<file path="src/rtl/bus_arbiter_pkg.sv">
// Shared definitions for the two-requester round-robin bus arbiter.
// Contents: FSM state encoding, requester IDs (same encoding as the bus
// select line) and the default burst limit.
package bus_arbiter_pkg;

    typedef enum logic {
        IDLE  = 1'b0,
        GRANT = 1'b1
    } state_t;

    // Requester IDs double as the value driven on sel for that requester.
    localparam logic REQ_1 = 1'b0;
    localparam logic REQ_2 = 1'b1;

    localparam int MAX_BURST_DEFAULT = 4;

    // The requester that is not the given one; used to pass priority on.
    function automatic logic other_req(input logic id);
        return ~id;
    endfunction

endpackage

</file>
<file path="src/rtl/bus_arbiter_if.sv">
// Bundle of the arbiter's requester and consumer signals.
// Ports (via modports):
//   req_1/data_1/gnt_1, req_2/data_2/gnt_2 : per-requester request, data, grant
//   sel                                    : registered 2:1 bus select
//   out_valid/out_data/out_ready           : downstream valid/ready beat
// master = environment side (producers and consumer), slave = arbiter side.
interface bus_arbiter_if #(
    parameter int WIDTH = 4
);
    logic             req_1;
    logic [WIDTH-1:0] data_1;
    logic             gnt_1;
    logic             req_2;
    logic [WIDTH-1:0] data_2;
    logic             gnt_2;
    logic             sel;
    logic             out_valid;
    logic [WIDTH-1:0] out_data;
    logic             out_ready;

    modport master (
        output req_1, data_1, req_2, data_2, out_ready,
        input  gnt_1, gnt_2, sel, out_valid, out_data
    );

    modport slave (
        input  req_1, data_1, req_2, data_2, out_ready,
        output gnt_1, gnt_2, sel, out_valid, out_data
    );
endinterface

</file>
<file path="src/rtl/bus_arbiter_arb_rr_pick.sv">
// Combinational round-robin pick between two requesters.
// Ports:
//   req_1, req_2 : request lines
//   ptr          : requester that wins when both request
//   winner       : chosen requester ID (REQ_1 / REQ_2)
//   any_req      : at least one requester is asking
module arb_rr_pick
    import bus_arbiter_pkg::*;
(
    input  logic req_1,
    input  logic req_2,
    input  logic ptr,
    output logic winner,
    output logic any_req
);

    // Lone requester wins outright; on a tie the priority pointer decides.
    always_comb begin
        winner  = REQ_1;
        any_req = req_1 | req_2;
        if (req_1 && req_2) begin
            winner = ptr;
        end else if (req_2) begin
            winner = REQ_2;
        end else begin
            winner = REQ_1;
        end
    end

endmodule

</file>
<file path="src/rtl/bus_arbiter.sv">
// Two-requester round-robin arbiter sharing one WIDTH-bit output bus.
// Ports:
//   clk   : rising-edge clock
//   rst_n : asynchronous active-low reset
//   bus   : bus_arbiter_if.slave (requests, data, grants, sel, valid/ready out)
// A grant lasts until the owner drops its request or MAX_BURST beats have
// been accepted; every release passes through one IDLE cycle and hands the
// tie-break priority to the other requester.
module bus_arbiter
    import bus_arbiter_pkg::*;
#(
    parameter int WIDTH     = 4,
    parameter int MAX_BURST = MAX_BURST_DEFAULT
) (
    input  logic           clk,
    input  logic           rst_n,
    bus_arbiter_if.slave   bus
);

    localparam int             CW        = $clog2(MAX_BURST + 1);
    localparam logic [CW-1:0]  CNT_ZERO  = CW'(0);
    localparam logic [CW-1:0]  CNT_ONE   = CW'(1);
    localparam logic [CW-1:0]  LAST_BEAT = CW'(MAX_BURST - 1);

    state_t          state_r, state_s;
    logic            gnt_1_r, gnt_1_s;
    logic            gnt_2_r, gnt_2_s;
    logic            sel_r,   sel_s;
    logic            ptr_r,   ptr_s;
    logic [CW-1:0]   cnt_r,   cnt_s;

    logic            winner_s;
    logic            any_req_s;
    logic            owner_req_s;
    logic            valid_s;
    logic            beat_s;

    arb_rr_pick u_pick (
        .req_1   (bus.req_1),
        .req_2   (bus.req_2),
        .ptr     (ptr_r),
        .winner  (winner_s),
        .any_req (any_req_s)
    );

    // sel tracks the owner throughout GRANT, so it also selects the owner's request.
    assign owner_req_s = (sel_r == REQ_2) ? bus.req_2 : bus.req_1;
    assign valid_s     = (gnt_1_r & bus.req_1) | (gnt_2_r & bus.req_2);
    assign beat_s      = valid_s & bus.out_ready;

    assign bus.gnt_1     = gnt_1_r;
    assign bus.gnt_2     = gnt_2_r;
    assign bus.sel       = sel_r;
    assign bus.out_valid = valid_s;
    assign bus.out_data  = sel_r ? bus.data_2 : bus.data_1;

    // Next-state, grant, select, pointer and burst-counter logic.
    always_comb begin
        state_s = state_r;
        gnt_1_s = gnt_1_r;
        gnt_2_s = gnt_2_r;
        sel_s   = sel_r;
        ptr_s   = ptr_r;
        cnt_s   = cnt_r;
        case (state_r)
            IDLE: begin
                if (any_req_s) begin
                    state_s = GRANT;
                    sel_s   = winner_s;
                    gnt_1_s = (winner_s == REQ_1);
                    gnt_2_s = (winner_s == REQ_2);
                    cnt_s   = CNT_ZERO;
                end else begin
                    state_s = IDLE;
                end
            end
            GRANT: begin
                // Release when the owner is done or its last allowed beat goes out.
                if (!owner_req_s || (beat_s && (cnt_r == LAST_BEAT))) begin
                    state_s = IDLE;
                    gnt_1_s = 1'b0;
                    gnt_2_s = 1'b0;
                    cnt_s   = CNT_ZERO;
                    ptr_s   = other_req(sel_r);
                end else if (beat_s) begin
                    cnt_s = cnt_r + CNT_ONE;
                end else begin
                    cnt_s = cnt_r;
                end
            end
            default: begin
                state_s = IDLE;
                gnt_1_s = 1'b0;
                gnt_2_s = 1'b0;
                cnt_s   = CNT_ZERO;
            end
        endcase
    end

    // State and output registers.
    always_ff @(posedge clk or negedge rst_n) begin
        if (!rst_n) begin
            state_r <= IDLE;
            gnt_1_r <= 1'b0;
            gnt_2_r <= 1'b0;
            sel_r   <= REQ_1;
            ptr_r   <= REQ_1;
            cnt_r   <= CNT_ZERO;
        end else begin
            state_r <= state_s;
            gnt_1_r <= gnt_1_s;
            gnt_2_r <= gnt_2_s;
            sel_r   <= sel_s;
            ptr_r   <= ptr_s;
            cnt_r   <= cnt_s;
        end
    end

endmodule
</file>
<file path="src/flat_wrapper.sv">
// flat-port wrapper written by rule: the top's interface ports become plain ports
module bus_arbiter_flat import bus_arbiter_pkg::*;
#(
    parameter int WIDTH     = 4,
    parameter int MAX_BURST = MAX_BURST_DEFAULT
)
  (clk, rst_n, bus_req_1, bus_data_1, bus_req_2, bus_data_2, bus_out_ready, bus_gnt_1, bus_gnt_2, bus_sel, bus_out_valid, bus_out_data);
  bus_arbiter_if #(.WIDTH(WIDTH)) bus_i ();
  input  logic clk;
  input  logic rst_n;
  input wire logic [$bits(bus_i.req_1)-1:0] bus_req_1;
  input wire logic [$bits(bus_i.data_1)-1:0] bus_data_1;
  input wire logic [$bits(bus_i.req_2)-1:0] bus_req_2;
  input wire logic [$bits(bus_i.data_2)-1:0] bus_data_2;
  input wire logic [$bits(bus_i.out_ready)-1:0] bus_out_ready;
  output wire logic [$bits(bus_i.gnt_1)-1:0] bus_gnt_1;
  output wire logic [$bits(bus_i.gnt_2)-1:0] bus_gnt_2;
  output wire logic [$bits(bus_i.sel)-1:0] bus_sel;
  output wire logic [$bits(bus_i.out_valid)-1:0] bus_out_valid;
  output wire logic [$bits(bus_i.out_data)-1:0] bus_out_data;
  assign bus_i.req_1 = bus_req_1;
  assign bus_i.data_1 = bus_data_1;
  assign bus_i.req_2 = bus_req_2;
  assign bus_i.data_2 = bus_data_2;
  assign bus_i.out_ready = bus_out_ready;
  assign bus_gnt_1 = bus_i.gnt_1;
  assign bus_gnt_2 = bus_i.gnt_2;
  assign bus_sel = bus_i.sel;
  assign bus_out_valid = bus_i.out_valid;
  assign bus_out_data = bus_i.out_data;
  bus_arbiter #(.WIDTH(WIDTH), .MAX_BURST(MAX_BURST)) u_core (.clk(clk), .rst_n(rst_n), .bus(bus_i));
endmodule
</file>
<file path="config.mk">
export PLATFORM = ihp-sg13g2
export DESIGN_NAME = bus_arbiter_flat
export DESIGN_NICKNAME = d
export VERILOG_FILES = /design/src/rtl/bus_arbiter_pkg.sv /design/src/rtl/bus_arbiter_if.sv /design/src/rtl/bus_arbiter_arb_rr_pick.sv /design/src/rtl/bus_arbiter.sv /design/src/flat_wrapper.sv
export SDC_FILE = /design/constraint.sdc
export NUM_CORES = 1
export LEC_CHECK = 0
export ABC_AREA = 1
export BUFFER_PORTS_ARGS = -buffer_cell sg13g2_buf_2
export CORE_AREA = 35 35 98 101
export CTS_CLUSTER_DIAMETER = 50
export DETAILED_ROUTE_END_ITERATION = 6
export DIE_AREA = 0 0 133 136
export PLACE_DENSITY_LB_ADDON = 0.05
export REMOVE_ABC_BUFFERS = 1
export SYNTH_ARGS = -nofsm -noshare
export SYNTH_HDL_FRONTEND = slang
export SYNTH_SLANG_ARGS = --single-unit
</file>
<file path="constraint.sdc">
create_clock -name clk -period 2.1 [get_ports clk]
set_input_delay 0.21 -clock clk [delete_from_list [all_inputs] [get_ports clk]]
set_output_delay 0.21 -clock clk [all_outputs]
set_load 0.05 [all_outputs]
</file>
<file path="ihp-sg13g2_excerpts/config.mk">
# Excerpt of ihp-sg13g2/config.mk
# A value set with ?= is a default, which the design's own settings replace.
export DONT_USE_CELLS += \
sg13g2_lgcp_1 \
sg13g2_sighold \
sg13g2_slgcp_1 \
sg13g2_dfrbp_2
export IO_PLACER_V ?= Metal2
export IO_PLACER_H ?= Metal3
export MIN_ROUTING_LAYER    ?= Metal2
export MAX_ROUTING_LAYER    ?= Metal5
</file>
<file path="ihp-sg13g2_excerpts/tech.lef">
# Excerpt of ihp-sg13g2/lef/sg13g2_tech.lef
LAYER Metal1
  TYPE ROUTING ;
  DIRECTION HORIZONTAL ;
  PITCH 0.42 ;
  WIDTH 0.16 ;
END Metal1
LAYER Metal2
  TYPE ROUTING ;
  DIRECTION VERTICAL ;
  PITCH 0.48 ;
  WIDTH 0.20 ;
END Metal2
LAYER Metal3
  TYPE ROUTING ;
  DIRECTION HORIZONTAL ;
  PITCH 0.42 ;
  WIDTH 0.20 ;
END Metal3
LAYER Metal4
  TYPE ROUTING ;
  DIRECTION VERTICAL ;
  PITCH 0.48 ;
  WIDTH 0.20 ;
END Metal4
LAYER Metal5
  TYPE ROUTING ;
  DIRECTION HORIZONTAL ;
  PITCH 0.42 ;
  WIDTH 0.20 ;
END Metal5
# Excerpt of ihp-sg13g2/lef/sg13g2_stdcell.lef
SITE CoreSite
  CLASS CORE ;
  SIZE 0.48 BY 3.78 ;
END CoreSite
</file>
<file path="ihp-sg13g2_excerpts/setRC.tcl">
# Excerpt of ihp-sg13g2/setRC.tcl
# kohm/um and pF/um, for estimates until the routed wires are extracted.
set_layer_rc -layer Metal2 -resistance 2.53519E-03 -capacitance 1.69121E-04
set_layer_rc -layer Metal3 -resistance 1.54329E-03 -capacitance 1.82832E-04
set_layer_rc -layer Metal4 -resistance 6.31424E-04 -capacitance 1.66454E-04
set_layer_rc -layer Metal5 -resistance 6.84051E-04 -capacitance 8.57431E-05
set_wire_rc -signal -resistance 2.07259E-03 -capacitance 1.73072E-04
set_wire_rc -clock -resistance 2.48603E-03 -capacitance 1.44812E-04
</file>
<file path="ihp-sg13g2_excerpts/cells.lib">
/* Parts of the Liberty data used for synthesis and timing (excerpt, values as in the source). It
   holds, for a selection of cell families, the type with the most instances after synthesis of the
   first run. Some cells of the worst setup path after layout of the first run are included. Some of
   that path's arcs have their delay table, with only the index points near the path's slews and
   loads. Where several tables fit an arc's edges, the slowest sets its delay; tables that set no
   delay on this path are left out. Everything else is left out. */
/* ihp-sg13g2/lib/sg13g2_stdcell_typ_1p20V_25C.lib */
library (sg13g2_stdcell_typ_1p20V_25C) {
  delay_model : table_lookup;
  capacitive_load_unit (1,pf);
  leakage_power_unit : "1pW";
  time_unit : "1ns";
  voltage_unit : "1V";
  input_threshold_pct_fall : 50;
  input_threshold_pct_rise : 50;
  nom_temperature : 25;
  nom_voltage : 1.2;
  output_threshold_pct_fall : 50;
  output_threshold_pct_rise : 50;
  slew_lower_threshold_pct_fall : 20;
  slew_lower_threshold_pct_rise : 20;
  slew_upper_threshold_pct_fall : 80;
  slew_upper_threshold_pct_rise : 80;
  operating_conditions (sg13g2_stdcell_typ_1p20V_25C) {
    process : 1;
    temperature : 25;
    voltage : 1.2;
  }
  lu_table_template (TIMING_DELAY_7x7ds1) {
    variable_1 : input_net_transition;
    variable_2 : total_output_net_capacitance;
  }
  cell (sg13g2_buf_1) {
    area : 7.2576;
    pin (X) {
      direction : "output";
      function : "A";
      timing () {
        related_pin : "A";
        timing_sense : positive_unate;
        timing_type : combinational;
        cell_rise (TIMING_DELAY_7x7ds1) {
          index_1 ("0.0186, 0.0966");
          index_2 ("0.039, 0.0648, 0.108");
          values ( \
            "0.158891, 0.230819, 0.350969", \
            "0.192875, 0.26469, 0.385024" \
          );
        }
      }
    }
    pin (A) {
      direction : "input";
      capacitance : 0.00226339;
      rise_capacitance : 0.00229273;
      fall_capacitance : 0.00223405;
    }
  }
  cell (sg13g2_dfrbpq_1) {
    area : 48.9888;
    cell_leakage_power : 510.516;
    pin (Q) {
      direction : "output";
      function : "IQ";
      timing () {
        related_pin : "CLK";
        timing_sense : non_unate;
        timing_type : rising_edge;
        cell_rise (TIMING_DELAY_7x7ds1) {
          index_1 ("0.0186, 0.0966");
          index_2 ("0.001, 0.0234");
          values ( \
            "0.156312, 0.221556", \
            "0.193883, 0.259702" \
          );
        }
      }
    }
    pin (CLK) {
      direction : "input";
      capacitance : 0.00276968;
      rise_capacitance : 0.00296935;
      fall_capacitance : 0.00253673;
    }
    pin (D) {
      direction : "input";
      capacitance : 0.00141962;
      rise_capacitance : 0.00140953;
      fall_capacitance : 0.00142972;
    }
    pin (RESET_B) {
      direction : "input";
      capacitance : 0.00508666;
      rise_capacitance : 0.00509659;
      fall_capacitance : 0.00507838;
    }
    ff (IQ,IQN) {
      clear : "RESET_B'";
      clocked_on : "CLK";
      next_state : "D";
    }
  }
  cell (sg13g2_inv_1) {
    area : 5.4432;
    cell_leakage_power : 63.0032;
    pin (Y) {
      direction : "output";
      function : "!(A)";
    }
    pin (A) {
      direction : "input";
      capacitance : 0.00286745;
      rise_capacitance : 0.0029192;
      fall_capacitance : 0.00281571;
    }
  }
  cell (sg13g2_mux2_2) {
    area : 19.9584;
    cell_leakage_power : 309.292;
    pin (X) {
      direction : "output";
      function : "(!S*A0)+(S*A1)";
    }
    pin (A0) {
      direction : "input";
      capacitance : 0.00277208;
      rise_capacitance : 0.00281155;
      fall_capacitance : 0.0027326;
    }
    pin (A1) {
      direction : "input";
      capacitance : 0.00287527;
      rise_capacitance : 0.00291488;
      fall_capacitance : 0.00283566;
    }
    pin (S) {
      direction : "input";
      capacitance : 0.00504218;
      rise_capacitance : 0.0050886;
      fall_capacitance : 0.00499575;
    }
  }
  cell (sg13g2_nand2_1) {
    area : 7.2576;
    cell_leakage_power : 81.2456;
    pin (Y) {
      direction : "output";
      function : "!(A*B)";
    }
    pin (A) {
      direction : "input";
      capacitance : 0.00288593;
      rise_capacitance : 0.00292764;
      fall_capacitance : 0.00284422;
    }
    pin (B) {
      direction : "input";
      capacitance : 0.00297812;
      rise_capacitance : 0.00309603;
      fall_capacitance : 0.0028602;
    }
  }
  cell (sg13g2_nand2_2) {
    area : 10.8864;
    pin (Y) {
      direction : "output";
      function : "!(A*B)";
      timing () {
        related_pin : "A";
        timing_sense : negative_unate;
        timing_type : combinational;
        cell_rise (TIMING_DELAY_7x7ds1) {
          index_1 ("0.174, 0.3294");
          index_2 ("0.001, 0.0468");
          values ( \
            "0.0479238, 0.162963", \
            "0.0586559, 0.215349" \
          );
        }
      }
    }
    pin (A) {
      direction : "input";
      capacitance : 0.00559162;
      rise_capacitance : 0.00568422;
      fall_capacitance : 0.00549903;
    }
    pin (B) {
      direction : "input";
      capacitance : 0.00571313;
      rise_capacitance : 0.00595231;
      fall_capacitance : 0.00547395;
    }
  }
  cell (sg13g2_nand3_1) {
    area : 9.072;
    pin (Y) {
      direction : "output";
      function : "!(A*B*C)";
      timing () {
        related_pin : "C";
        timing_sense : negative_unate;
        timing_type : combinational;
        cell_fall (TIMING_DELAY_7x7ds1) {
          index_1 ("0.0966, 0.174");
          index_2 ("0.001, 0.0234");
          values ( \
            "0.0828929, 0.223763", \
            "0.099889, 0.250183" \
          );
        }
      }
    }
    pin (A) {
      direction : "input";
      capacitance : 0.00287977;
      rise_capacitance : 0.00291574;
      fall_capacitance : 0.0028438;
    }
    pin (B) {
      direction : "input";
      capacitance : 0.00300949;
      rise_capacitance : 0.00311491;
      fall_capacitance : 0.00290407;
    }
    pin (C) {
      direction : "input";
      capacitance : 0.00297917;
      rise_capacitance : 0.00310025;
      fall_capacitance : 0.00285809;
    }
  }
  cell (sg13g2_o21ai_1) {
    area : 9.072;
    cell_leakage_power : 126.64;
    pin (Y) {
      direction : "output";
      function : "!((A1+A2)*B1)";
      timing () {
        related_pin : "B1";
        timing_sense : negative_unate;
        timing_type : combinational;
        when : "(!A1 * A2)";
        cell_rise (TIMING_DELAY_7x7ds1) {
          index_1 ("0.0186, 0.0966, 0.174");
          index_2 ("0.001, 0.0234, 0.039");
          values ( \
            "0.0262113, 0.103863, 0.156151", \
            "0.049992, 0.147256, 0.200681", \
            "0.0625123, 0.18345, 0.241251" \
          );
        }
      }
    }
    pin (A1) {
      direction : "input";
      capacitance : 0.00337155;
      rise_capacitance : 0.00346418;
      fall_capacitance : 0.00327892;
    }
    pin (A2) {
      direction : "input";
      capacitance : 0.0033406;
      rise_capacitance : 0.00352754;
      fall_capacitance : 0.00315366;
    }
    pin (B1) {
      direction : "input";
      capacitance : 0.00320963;
      rise_capacitance : 0.00329962;
      fall_capacitance : 0.00311964;
    }
  }
}
</file>
# [Cells and area after synthesis of the first run, for the excerpt's cell types]
[synth_cells_by_type] lib_cell="nand2_1" count=16 total_area_um2=116.1
[synth_cells_by_type] lib_cell="dfrbpq_1" count=8 total_area_um2=391.9
[synth_cells_by_type] lib_cell="inv_1" count=7 total_area_um2=38.1
[synth_cells_by_type] lib_cell="nand3_1" count=5 total_area_um2=45.4
[synth_cells_by_type] lib_cell="o21ai_1" count=5 total_area_um2=45.4
[synth_cells_by_type] lib_cell="mux2_2" count=4 total_area_um2=79.8
[synth_cells_by_type] lib_cell="nand2_2" count=2 total_area_um2=21.8
[synth_cells_by_type] lib_cell="types not in the excerpt (9)" count=12 total_area_um2=157.9
[synth_cells_by_type] lib_cell="total" count=59 total_area_um2=896.3

# [Worst setup path after layout of the first run, arc by arc]
# Extracted parasitics: loads include the wires, and delays are computed at the effective capacitance, not at the whole load.
[layout_path_start] path_type="register to register" launch_clock_arrival_ns=0.1482
[layout_path_arcs] lib_cell="dfrbpq_1" arc="CLK -> Q" edge_in_out="rise -> rise" wire_delay_in_ns=0.0000 input_transition_ns=0.0472 load_pF=0.0076 arc_delay_ns=0.1894
[layout_path_arcs] lib_cell="buf_1" arc="A -> X" edge_in_out="rise -> rise" wire_delay_in_ns=0.0001 input_transition_ns=0.0411 load_pF=0.0393 arc_delay_ns=0.1691
[layout_path_arcs] lib_cell="nand2_1" arc="A -> Y" edge_in_out="rise -> fall" wire_delay_in_ns=0.0003 input_transition_ns=0.1651 load_pF=0.0035 arc_delay_ns=0.0791
[layout_path_arcs] lib_cell="o21ai_1" arc="B1 -> Y" edge_in_out="fall -> rise" wire_delay_in_ns=0.0000 input_transition_ns=0.0570 load_pF=0.0084 arc_delay_ns=0.0668
[layout_path_arcs] lib_cell="nand3_1" arc="C -> Y" edge_in_out="rise -> fall" wire_delay_in_ns=0.0001 input_transition_ns=0.1212 load_pF=0.0209 arc_delay_ns=0.2158
[layout_path_arcs] lib_cell="nand2_2" arc="A -> Y" edge_in_out="fall -> rise" wire_delay_in_ns=0.0001 input_transition_ns=0.1931 load_pF=0.0269 arc_delay_ns=0.1170
[layout_path_arcs] lib_cell="nand2_1" arc="A -> Y" edge_in_out="rise -> fall" wire_delay_in_ns=0.0000 input_transition_ns=0.0959 load_pF=0.0046 arc_delay_ns=0.0705
[layout_path_arcs] lib_cell="o21ai_1" arc="B1 -> Y" edge_in_out="fall -> rise" wire_delay_in_ns=0.0000 input_transition_ns=0.0503 load_pF=0.0061 arc_delay_ns=0.0553
[layout_capture] arrival_time_ns=1.1121 t_required_ns=2.1151 setup_slack_ns=1.0030

==> flow_summary.toml, run 1 <==
[die]
dieArea_um2 = 18100
die_width_um = 133
tap_cells = 0
num_io_pins = 21
die_h_um = 136
start_util = 0.236
core.rowCount = 16
coreArea_um2 = 3800

[synthesis]
yosys.area.top_type = "dfrbpq_1"
netlist_top_cells_count = "nand2_1 (16), dfrbpq_1 (8), inv_1 (7)"
ys_warn_count = 1
yosysMostFrequentCell = "nand2_1"
synth_top_area_share = 0.437
synth-seq-area-share = 0.437
ys_seq_elements = 8
syn_area_um2 = 896
synth_flop_cell = "dfrbpq_1"
syn_inst = 59
synthTopCellsByArea = "dfrbpq_1 (44%), nand2_1 (13%), mux2_2 (8.9%)"
syn_avg_cell_area_um2 = 15.2
synth.distinct_cells = 16

[cts]
cts_setup_buffers = 0
cts_root_buf = "buf_2"
cts_sinks = 8
cts_resized = 0
cts_tree = "done"
htreeDepth = 1
cts_buffer_depth = 2
hold_buffers = 0
numCtsBuffers = 3
clk_pin_slew_ns = 0.05
insertion_delay_ns = 0.15

[power_and_ir_drop]
p_leak_nw = 173
p_per_area_nw_per_um2 = 599
vdd_drop_max_uv = 2040

[route]
drtAntennaViolNets = 0
drt_iter0_drc = 13
drc = 0
viasPerCell = 5.41
vias = 444
wirelength_um = 2210
wl_per_cell_um = 26.9
first_pass_iters = 3

[timing]
fmax_mhz = 912
hold_violations = 0
period_minus_slack_ns = 1.10
drv_fanout = 0
fin_skew_ns = 0.00387
worst_hold_slack_ns = 0.301
period_share = 0.522
setup_viol = 0
rsz0062_at_grt = "no"
finalSetupTns_ns = 0
tightest_slew_ns = 0.193
drv_slew = 0
slew_headroom = 0.923

[placed_design]
gp_congestion = 0.550
hpwl_um = 1960
io_buffer_count = 20

[worst_setup_path]
worstSetupStartpointType = "flip-flop"
worstPathArrival_ns = 1.11
rrSetupSlack_ns = 1.00
reg2regPathDepth = 7
setup.worst_path.end_class = "flip-flop"
critPathKind = "reg2reg"
cp.required_ns = 2.12
r2r-start = "u_core.bus.sel$_DFFE_PN0P_"
cp_max_fo = 8
timing.rr.end = "u_core.bus.gnt_1$_DFFE_PN0P_"

[cells_and_area]
drive_gt1_frac = 0.366
final_nets = 97
antenna_cells = 0
area.growth.synth_to_final_pct = 19.0
n_fill_cell = 274

[global_routing]
grt_pass1_vias = 483
grt_overflow = 0
grt_pass1_wl_um = 3280
track_usage = 0.0177
antenna_found_initial = 0
grt_max_degree = 9

[hold_path]
whs_endpoint = "u_core.bus.sel$_DFFE_PN0P_"
hold_class = "reg2reg"
worstHoldPathCells = 2
hold_start = "u_core.bus.sel$_DFFE_PN0P_"

[run]
cap_violations = 0

[status]
status = "complete, no violations"
[cells by family after synthesis]
kind of cell              synth area share
and+or+nand+nor                      0.261
buffers and inverters                0.105
DFF                                  0.437
AOI/OAI and AO/OA                   0.0749
muxes                               0.0891
xor gates and xnor gates            0.0324
[layout by cell type, fill, tap and decap left out, drive strengths merged]
master and n:
a21oi 1, inv 8, buf 24, nand2b 1
nand3 5, nor3 2, a21o 1, xnor2 2
o21ai 5, nand2 18, dfrbpq 8, mux2 4
nor2b 1, nor2 2
[worst max-delay path by stage]
stage | slack (ns) | endpoint | startpoint | cells after the start
after floorplan | 0.86 | u_core.cnt_r[1]$_DFFE_PN0P_ | u_core.bus.gnt_2$_DFFE_PN0P_ | 8
after global placement | 0.99 | u_core.cnt_r[0]$_DFFE_PN0P_ | bus_req_2 | 8
final | 1.00 | u_core.bus.gnt_1$_DFFE_PN0P_ | u_core.bus.sel$_DFFE_PN0P_ | 7
after detailed placement | 1.01 | u_core.cnt_r[2]$_DFFE_PN0P_ | u_core.bus.sel$_DFFE_PN0P_ | 8
after global routing | 0.85 | u_core.cnt_r[2]$_DFFE_PN0P_ | u_core.bus.sel$_DFFE_PN0P_ | 7
after CTS | 0.99 | u_core.bus.gnt_1$_DFFE_PN0P_ | u_core.bus.sel$_DFFE_PN0P_ | 7
[cell type report]
type / instances / area (µm²) / share of cell area
Multi-Input combinational cell: 42 / 410 / 0.384
Sequential cell: 8 / 392 / 0.367
Timing Repair Buffer: 21 / 189 / 0.177
Inverter: 8 / 49.0 / 0.0459
Clock buffer: 3 / 27.2 / 0.0255
[critical path: stages, from the launching register on]
cell	delay, ns
dfrbpq_1	0.19
buf_1	0.17
nand2_1	0.08
o21ai_1	0.07
nand3_1	0.22
nand2_2	0.12
nand2_1	0.07
o21ai_1	0.06
[state kept, by name, indices dropped and copies added, names as in the netlist]
signal / count
u_core.ptr_r: 1
u_core.bus.gnt_1: 1
u_core.cnt_r: 3
u_core.state_r: 1
u_core.bus.gnt_2: 1
u_core.bus.sel: 1
[power by group]
part / total, mW / switching [mW] / internal [mW]
sequential: 0.300 / 0.0243 / 0.276
clock: 0.0615 / 0.0331 / 0.0283
combinational: 0.278 / 0.185 / 0.0929
total: 0.639 / 0.243 / 0.397
[per-layer routing]
layer | up-vias | track usage | routed length [µm]
Metal2 | 200 | 0.0319 | 852
Metal4 | 0 | 0 | 8
Metal3 | 2 | 0.0377 | 1350
Metal5 | - | 0 | 0
Metal1 | 242 | - | -
[through the flow]
stage | utilization | cell area (µm²) | setup WS, ns | total power, mW | instances
2_1_floorplan | - | 851 | 0.861 | 0.499 | 58
3_3_place_gp | 0.273 | 1040 | 0.991 | 0.596 | 79
3_5_place_dp | 0.273 | 1040 | 1.01 | 0.589 | 79
4_1_cts | 0.281 | 1070 | 0.991 | 0.651 | 82
5_1_grt | 0.281 | 1070 | 0.846 | 0.678 | 82
6_report | 0.281 | 1070 | 1.00 | 0.639 | 82
No activity file was read; power rests on OpenSTA's default activity.
==> run 2: changes to the inputs <==
==> constraint.sdc (replaced) <==
create_clock -name clk -period 1.05 [get_ports clk]
set_input_delay 0.105 -clock clk [delete_from_list [all_inputs] [get_ports clk]]
set_output_delay 0.105 -clock clk [all_outputs]
set_load 0.05 [all_outputs]
==> run 2 against run 1 <==
  * Non-clock buffer count is 3 higher
  * Critical path depth is 1 higher
  * Largest power group unchanged
  * Global-route usage hardly changed
  * Utilization is 0.72 points higher
  * Clock-buffer cell count stayed put
  * Clock skew is 0.0019 ns lower
  * Via count is 0.68% higher
  * Routed wire length is 1.9% higher
==> flow_summary.toml, run 2 (synthesis gave the netlist of run 1 again) <==
[timing]
slew_headroom = 0.945
period_share = 0.888
fin_skew_ns = 0.00194
period_minus_slack_ns = 0.933
finalSetupTns_ns = 0
fmax_mhz = 1070
drv_slew = 0
drv_fanout = 0
hold_violations = 0
rsz0062_at_grt = "no"
tightest_slew_ns = 0.139
fin_ws_ns = 0.117
setup_viol = 0

[worst_setup_path]
timing.rr.end = "u_core.cnt_r[2]$_DFFE_PN0P_"
cp.required_ns = 1.09
worstSetupStartpointType = "flip-flop"
rrSetupSlack_ns = 0.12
critPathKind = "reg2reg"
cp_max_fo = 6
setup.worst_path.end_class = "flip-flop"
worstPathArrival_ns = 0.97
reg2regPathDepth = 8
r2r-start = "u_core.cnt_r[0]$_DFFE_PN0P_"

[global_routing]
grt_overflow = 0
antenna_found_initial = 0
grt_max_degree = 9
grt_pass1_wl_um = 3170
track_usage = 0.0174
grt_pass1_vias = 458

[route]
drt_iter0_drc = 15
wirelength_um = 2250
vias = 447
first_pass_iters = 3
viasPerCell = 5.26
drc = 0
wl_per_cell_um = 26.5
drtAntennaViolNets = 0

[power_and_ir_drop]
p_comb_frac = 0.449
swShare = 0.382
finalPower_mw = 1.31
intPower_mw = 0.812
p_leak_nw = 173
vdd_drop_max_uv = 5470
seqPwrFrac = 0.456
p_per_area_nw_per_um2 = 1200
power.switching_mw = 0.501
clockPowerShare = 0.096

[die]
num_io_pins = 21
die_width_um = 133
die_h_um = 136
core.rowCount = 16
start_util = 0.236
tap_cells = 0
dieArea_um2 = 18100
coreArea_um2 = 3800

[placed_design]
gp_congestion = 0.539
dp_cells = 80
place_ws_ns = 0.0690
hpwl_um = 1960
place_area_um2 = 1050
io_buffer_count = 20

[cells_and_area]
antenna_cells = 0
layout_commonest_cell = "buf_2"
design_area_um2 = 1090
regMostFlops = "u_core.cnt_r"
final_cell_mix = "buf_2 (24), nand2_1 (15), dfrbpq_1 (8), inv_1 (7)"
fin_cells = 85
final_nets = 100
largest_register_ffs = 3
area.growth.synth_to_final_pct = 22.1
drive_gt1_frac = 0.376

[cts]
cts_tree = "done"
insertion_delay_ns = 0.15
cts_sinks = 8
numCtsBuffers = 3
htreeDepth = 1
cts_buffer_depth = 2
cts_root_buf = "buf_2"
clk_pin_slew_ns = 0.05
hold_buffers = 0

[run]
cap_violations = 0

[hold_path]
hold_class = "in2async"

[status]
status = "complete, no violations"
==> run 2: changes by cell type in the layout (fill, tap and decap cells not counted), sizes merged <==
cell	delta
buf	+3
==> run 2: repair_timing <==
action	CTS	global route
endpoints found under the hold margin	0	0
setup buffers	0	2
setup endpoints to repair	0	6
gates resized for setup	0	2
==> run 2: metrics by stage <==
| step | util | hold WS, ns |
|---|---|---|
| after global placement | 0.275 | 0.284 |
| after CTS | 0.282 | 0.217 |
| after floorplan | - | 0.202 |
| after detailed placement | 0.275 | 0.288 |
| after global routing | 0.288 | 0.220 |
| final | 0.288 | 0.214 |
==> run 2: routing by layer <==
metal   wire [µm]  GRT usage
Metal5          0          0
Metal2        901     0.0330
Metal3       1340     0.0360
Metal4         13          0
==> run 2: worst max-delay path by stage <==
stage                                       from                           to  slack (ns)  cells after the start
floorplan           u_core.bus.gnt_2$_DFFE_PN0P_  u_core.cnt_r[1]$_DFFE_PN0P_       -0.19                      8
global placement     u_core.cnt_r[0]$_DFFE_PN0P_  u_core.cnt_r[2]$_DFFE_PN0P_        0.07                      8
detailed placement   u_core.cnt_r[0]$_DFFE_PN0P_  u_core.cnt_r[1]$_DFFE_PN0P_        0.07                      8
CTS                   u_core.bus.sel$_DFFE_PN0P_              bus_out_data[2]        0.04                      3
global route         u_core.cnt_r[0]$_DFFE_PN0P_  u_core.cnt_r[1]$_DFFE_PN0P_       0.006                      8
finish               u_core.cnt_r[0]$_DFFE_PN0P_  u_core.cnt_r[2]$_DFFE_PN0P_        0.12                      8
==> run 2: layout make-up <==
cell class / count / area, µm²
fillers: 269 / 2710
multi-input cells: 42 / 414
flip-flops and latches: 8 / 392
repair buffers: 24 / 212
inverters: 8 / 49.0
clock buffers: 3 / 27.2
==> run 2: power by group through the flow <==
stage               Combinational, mW  Sequential [mW]  Clock (mW)
finish                          0.589            0.598       0.126
global route                    0.634            0.606       0.140
CTS                             0.587            0.597       0.131
detailed placement              0.579            0.606           0
global placement                0.587            0.606           0
floorplan                       0.301            0.697           0
==> run 2: worst max-delay path, cell delays in order (launching register included) <==
cell	delay (ns)
dfrbpq_1	0.23
nand2_2	0.08
nor2b_1	0.06
nand3_1	0.10
nand3_1	0.09
nand2_2	0.11
nand2_2	0.05
nand2_1	0.06
nand2_1	0.03
==> run 3: changes to the inputs <==
--- a/config.mk
+++ b/config.mk
@@ -11,6 +11,7 @@
 export CTS_CLUSTER_DIAMETER = 50
 export DETAILED_ROUTE_END_ITERATION = 6
 export DIE_AREA = 0 0 133 136
+export MAX_ROUTING_LAYER = Metal4
 export PLACE_DENSITY_LB_ADDON = 0.05
 export REMOVE_ABC_BUFFERS = 1
 export SYNTH_ARGS = -nofsm -noshare
==> run 3 against run 2 <==
  * Sequential share of layout area unchanged
  * Routed wire length increased by 0.31%
  * Cell area unchanged
  * Register-to-register slack about the same
  * Clock power about the same
  * Critical path depth unchanged
  * Total power increased by 0.16%
  * Global-route usage increased by 0.68 points
  * First-iteration DRC count unchanged
  * Combinational power about the same
  * Clock-buffer cell count unchanged
==> flow_summary.toml, run 3 (synthesis gave the netlist of run 1 again) <==
[placed_design]
place_area_um2 = 1050
gp_congestion = 0.670
hpwl_um = 1960
dp_cells = 80
io_buffer_count = 20
place_ws_ns = 0.0690

[cells_and_area]
largest_register_ffs = 3
layout_commonest_cell = "buf_2"
final_nets = 100
drive_gt1_frac = 0.376
antenna_cells = 0
fin_cells = 85
final_cell_mix = "buf_2 (24), nand2_1 (15), dfrbpq_1 (8), inv_1 (7)"
area.growth.synth_to_final_pct = 22.1
regMostFlops = "u_core.cnt_r"
design_area_um2 = 1090

[die]
tap_cells = 0
core.rowCount = 16
start_util = 0.236
coreArea_um2 = 3800
num_io_pins = 21
dieArea_um2 = 18100
die_width_um = 133
die_h_um = 136

[cts]
clk_pin_slew_ns = 0.05
numCtsBuffers = 3
hold_buffers = 0
insertion_delay_ns = 0.15
htreeDepth = 1
cts_buffer_depth = 2
cts_root_buf = "buf_2"
cts_tree = "done"
cts_sinks = 8

[timing]
drv_fanout = 0
fin_ws_ns = 0.117
drv_slew = 0
tightest_slew_ns = 0.139
slew_headroom = 0.945
fmax_mhz = 1070
period_minus_slack_ns = 0.933
hold_violations = 0
finalSetupTns_ns = 0
fin_skew_ns = 0.00130
rsz0062_at_grt = "no"
setup_viol = 0
period_share = 0.889
worst_hold_slack_ns = 0.213

[route]
first_pass_iters = 3
drtAntennaViolNets = 0
drt_iter0_drc = 15
wl_per_cell_um = 26.6
viasPerCell = 5.22
drc = 0
wirelength_um = 2260
vias = 444

[worst_setup_path]
crit_chain = "nand2_2 > nor2b_1 > nand3_1 > nand3_1 > nand2_2 > nand2_2 > nand2_1 > nand2_1"
cp.required_ns = 1.09
crit_cells = 8
worstPathArrival_ns = 0.98
cp_slowest_cell = "dfrbpq_1"
critPathKind = "reg2reg"
cp_max_fo = 6
cp_num_buf_inv = 0
reg2regPathDepth = 8
critPathMostFrequentCell = "nand2_2"
cp_top_family = "simple AND/OR/NAND/NOR gates"
setup.worst_path.end_class = "flip-flop"
max_stage_delay_ns = 0.23
worstSetupStartpointType = "flip-flop"

[power_and_ir_drop]
intPower_mw = 0.812
swShare = 0.383
p_per_area_nw_per_um2 = 1200
power.switching_mw = 0.503
p_comb_frac = 0.449
seqPwrFrac = 0.455
clockPowerShare = 0.096
p_leak_nw = 173
vdd_drop_max_uv = 5470

[global_routing]
grt_max_degree = 9
track_usage = 0.0241
antenna_found_initial = 0
grt_pass1_wl_um = 3190
grt_overflow = 0
grt_pass1_vias = 458

[run]
cap_violations = 0

[hold_path]
hold_class = "in2async"

[status]
status = "complete, no violations"
[run 3: cell counts in the layout (fill, tap and decap cells not counted)]
No cell type changed its count.
[run 3: area by class of cell]
class / count / area, µm²
clock buffers: 3 / 27.2
fillers: 269 / 2710
inverters: 8 / 49.0
multi-input cells: 42 / 414
flip-flops and latches: 8 / 392
repair buffers: 24 / 212
[run 3: final timing paths]
kind,startpoint,to,slack (ns)
worst min register to register,u_core.ptr_r$_DFFE_PN0P_,u_core.ptr_r$_DFFE_PN0P_,0.30
worst min-delay path,rst_n,u_core.cnt_r[0]$_DFFE_PN0P_,0.21
worst max register to register,u_core.cnt_r[0]$_DFFE_PN0P_,u_core.cnt_r[2]$_DFFE_PN0P_,0.12
worst max-delay path,u_core.cnt_r[0]$_DFFE_PN0P_,u_core.cnt_r[2]$_DFFE_PN0P_,0.12
min in group clk,bus_req_2,u_core.bus.gnt_1$_DFFE_PN0P_,0.22
max in group asynchronous,rst_n,u_core.ptr_r$_DFFE_PN0P_,0.82
[run 3: layer usage]
layer | vias up | wire, µm | GRT usage
Metal3 | 6 | 1330 | 0.0360
Metal2 | 190 | 912 | 0.0330
Metal1 | 248 | - | -
Metal4 | 0 | 13 | 0
Metal5 | - | 0 | -
[run 3: per-stage QoR]
| step | power (mW) | utilization |
|---|---|---|
| after floorplan | 0.997 | - |
| after global placement | 1.19 | 0.275 |
| after detailed placement | 1.18 | 0.275 |
| after CTS | 1.32 | 0.282 |
| after global routing | 1.38 | 0.288 |
| final | 1.32 | 0.288 |
[run 3: what timing repair did]
| action | CTS | global route |
|---|---|---|
| resized for setup | 0 | 2 |
| endpoints found under the setup margin | 0 | 6 |
| setup buffers | 0 | 2 |
[run 3: power groups by stage]
stage | sequential, mW | combinational [mW] | clock, mW
CTS | 0.597 | 0.587 | 0.131
detailed placement | 0.606 | 0.579 | 0
finish | 0.598 | 0.590 | 0.127
global route | 0.606 | 0.634 | 0.140
floorplan | 0.697 | 0.301 | 0
global placement | 0.606 | 0.587 | 0
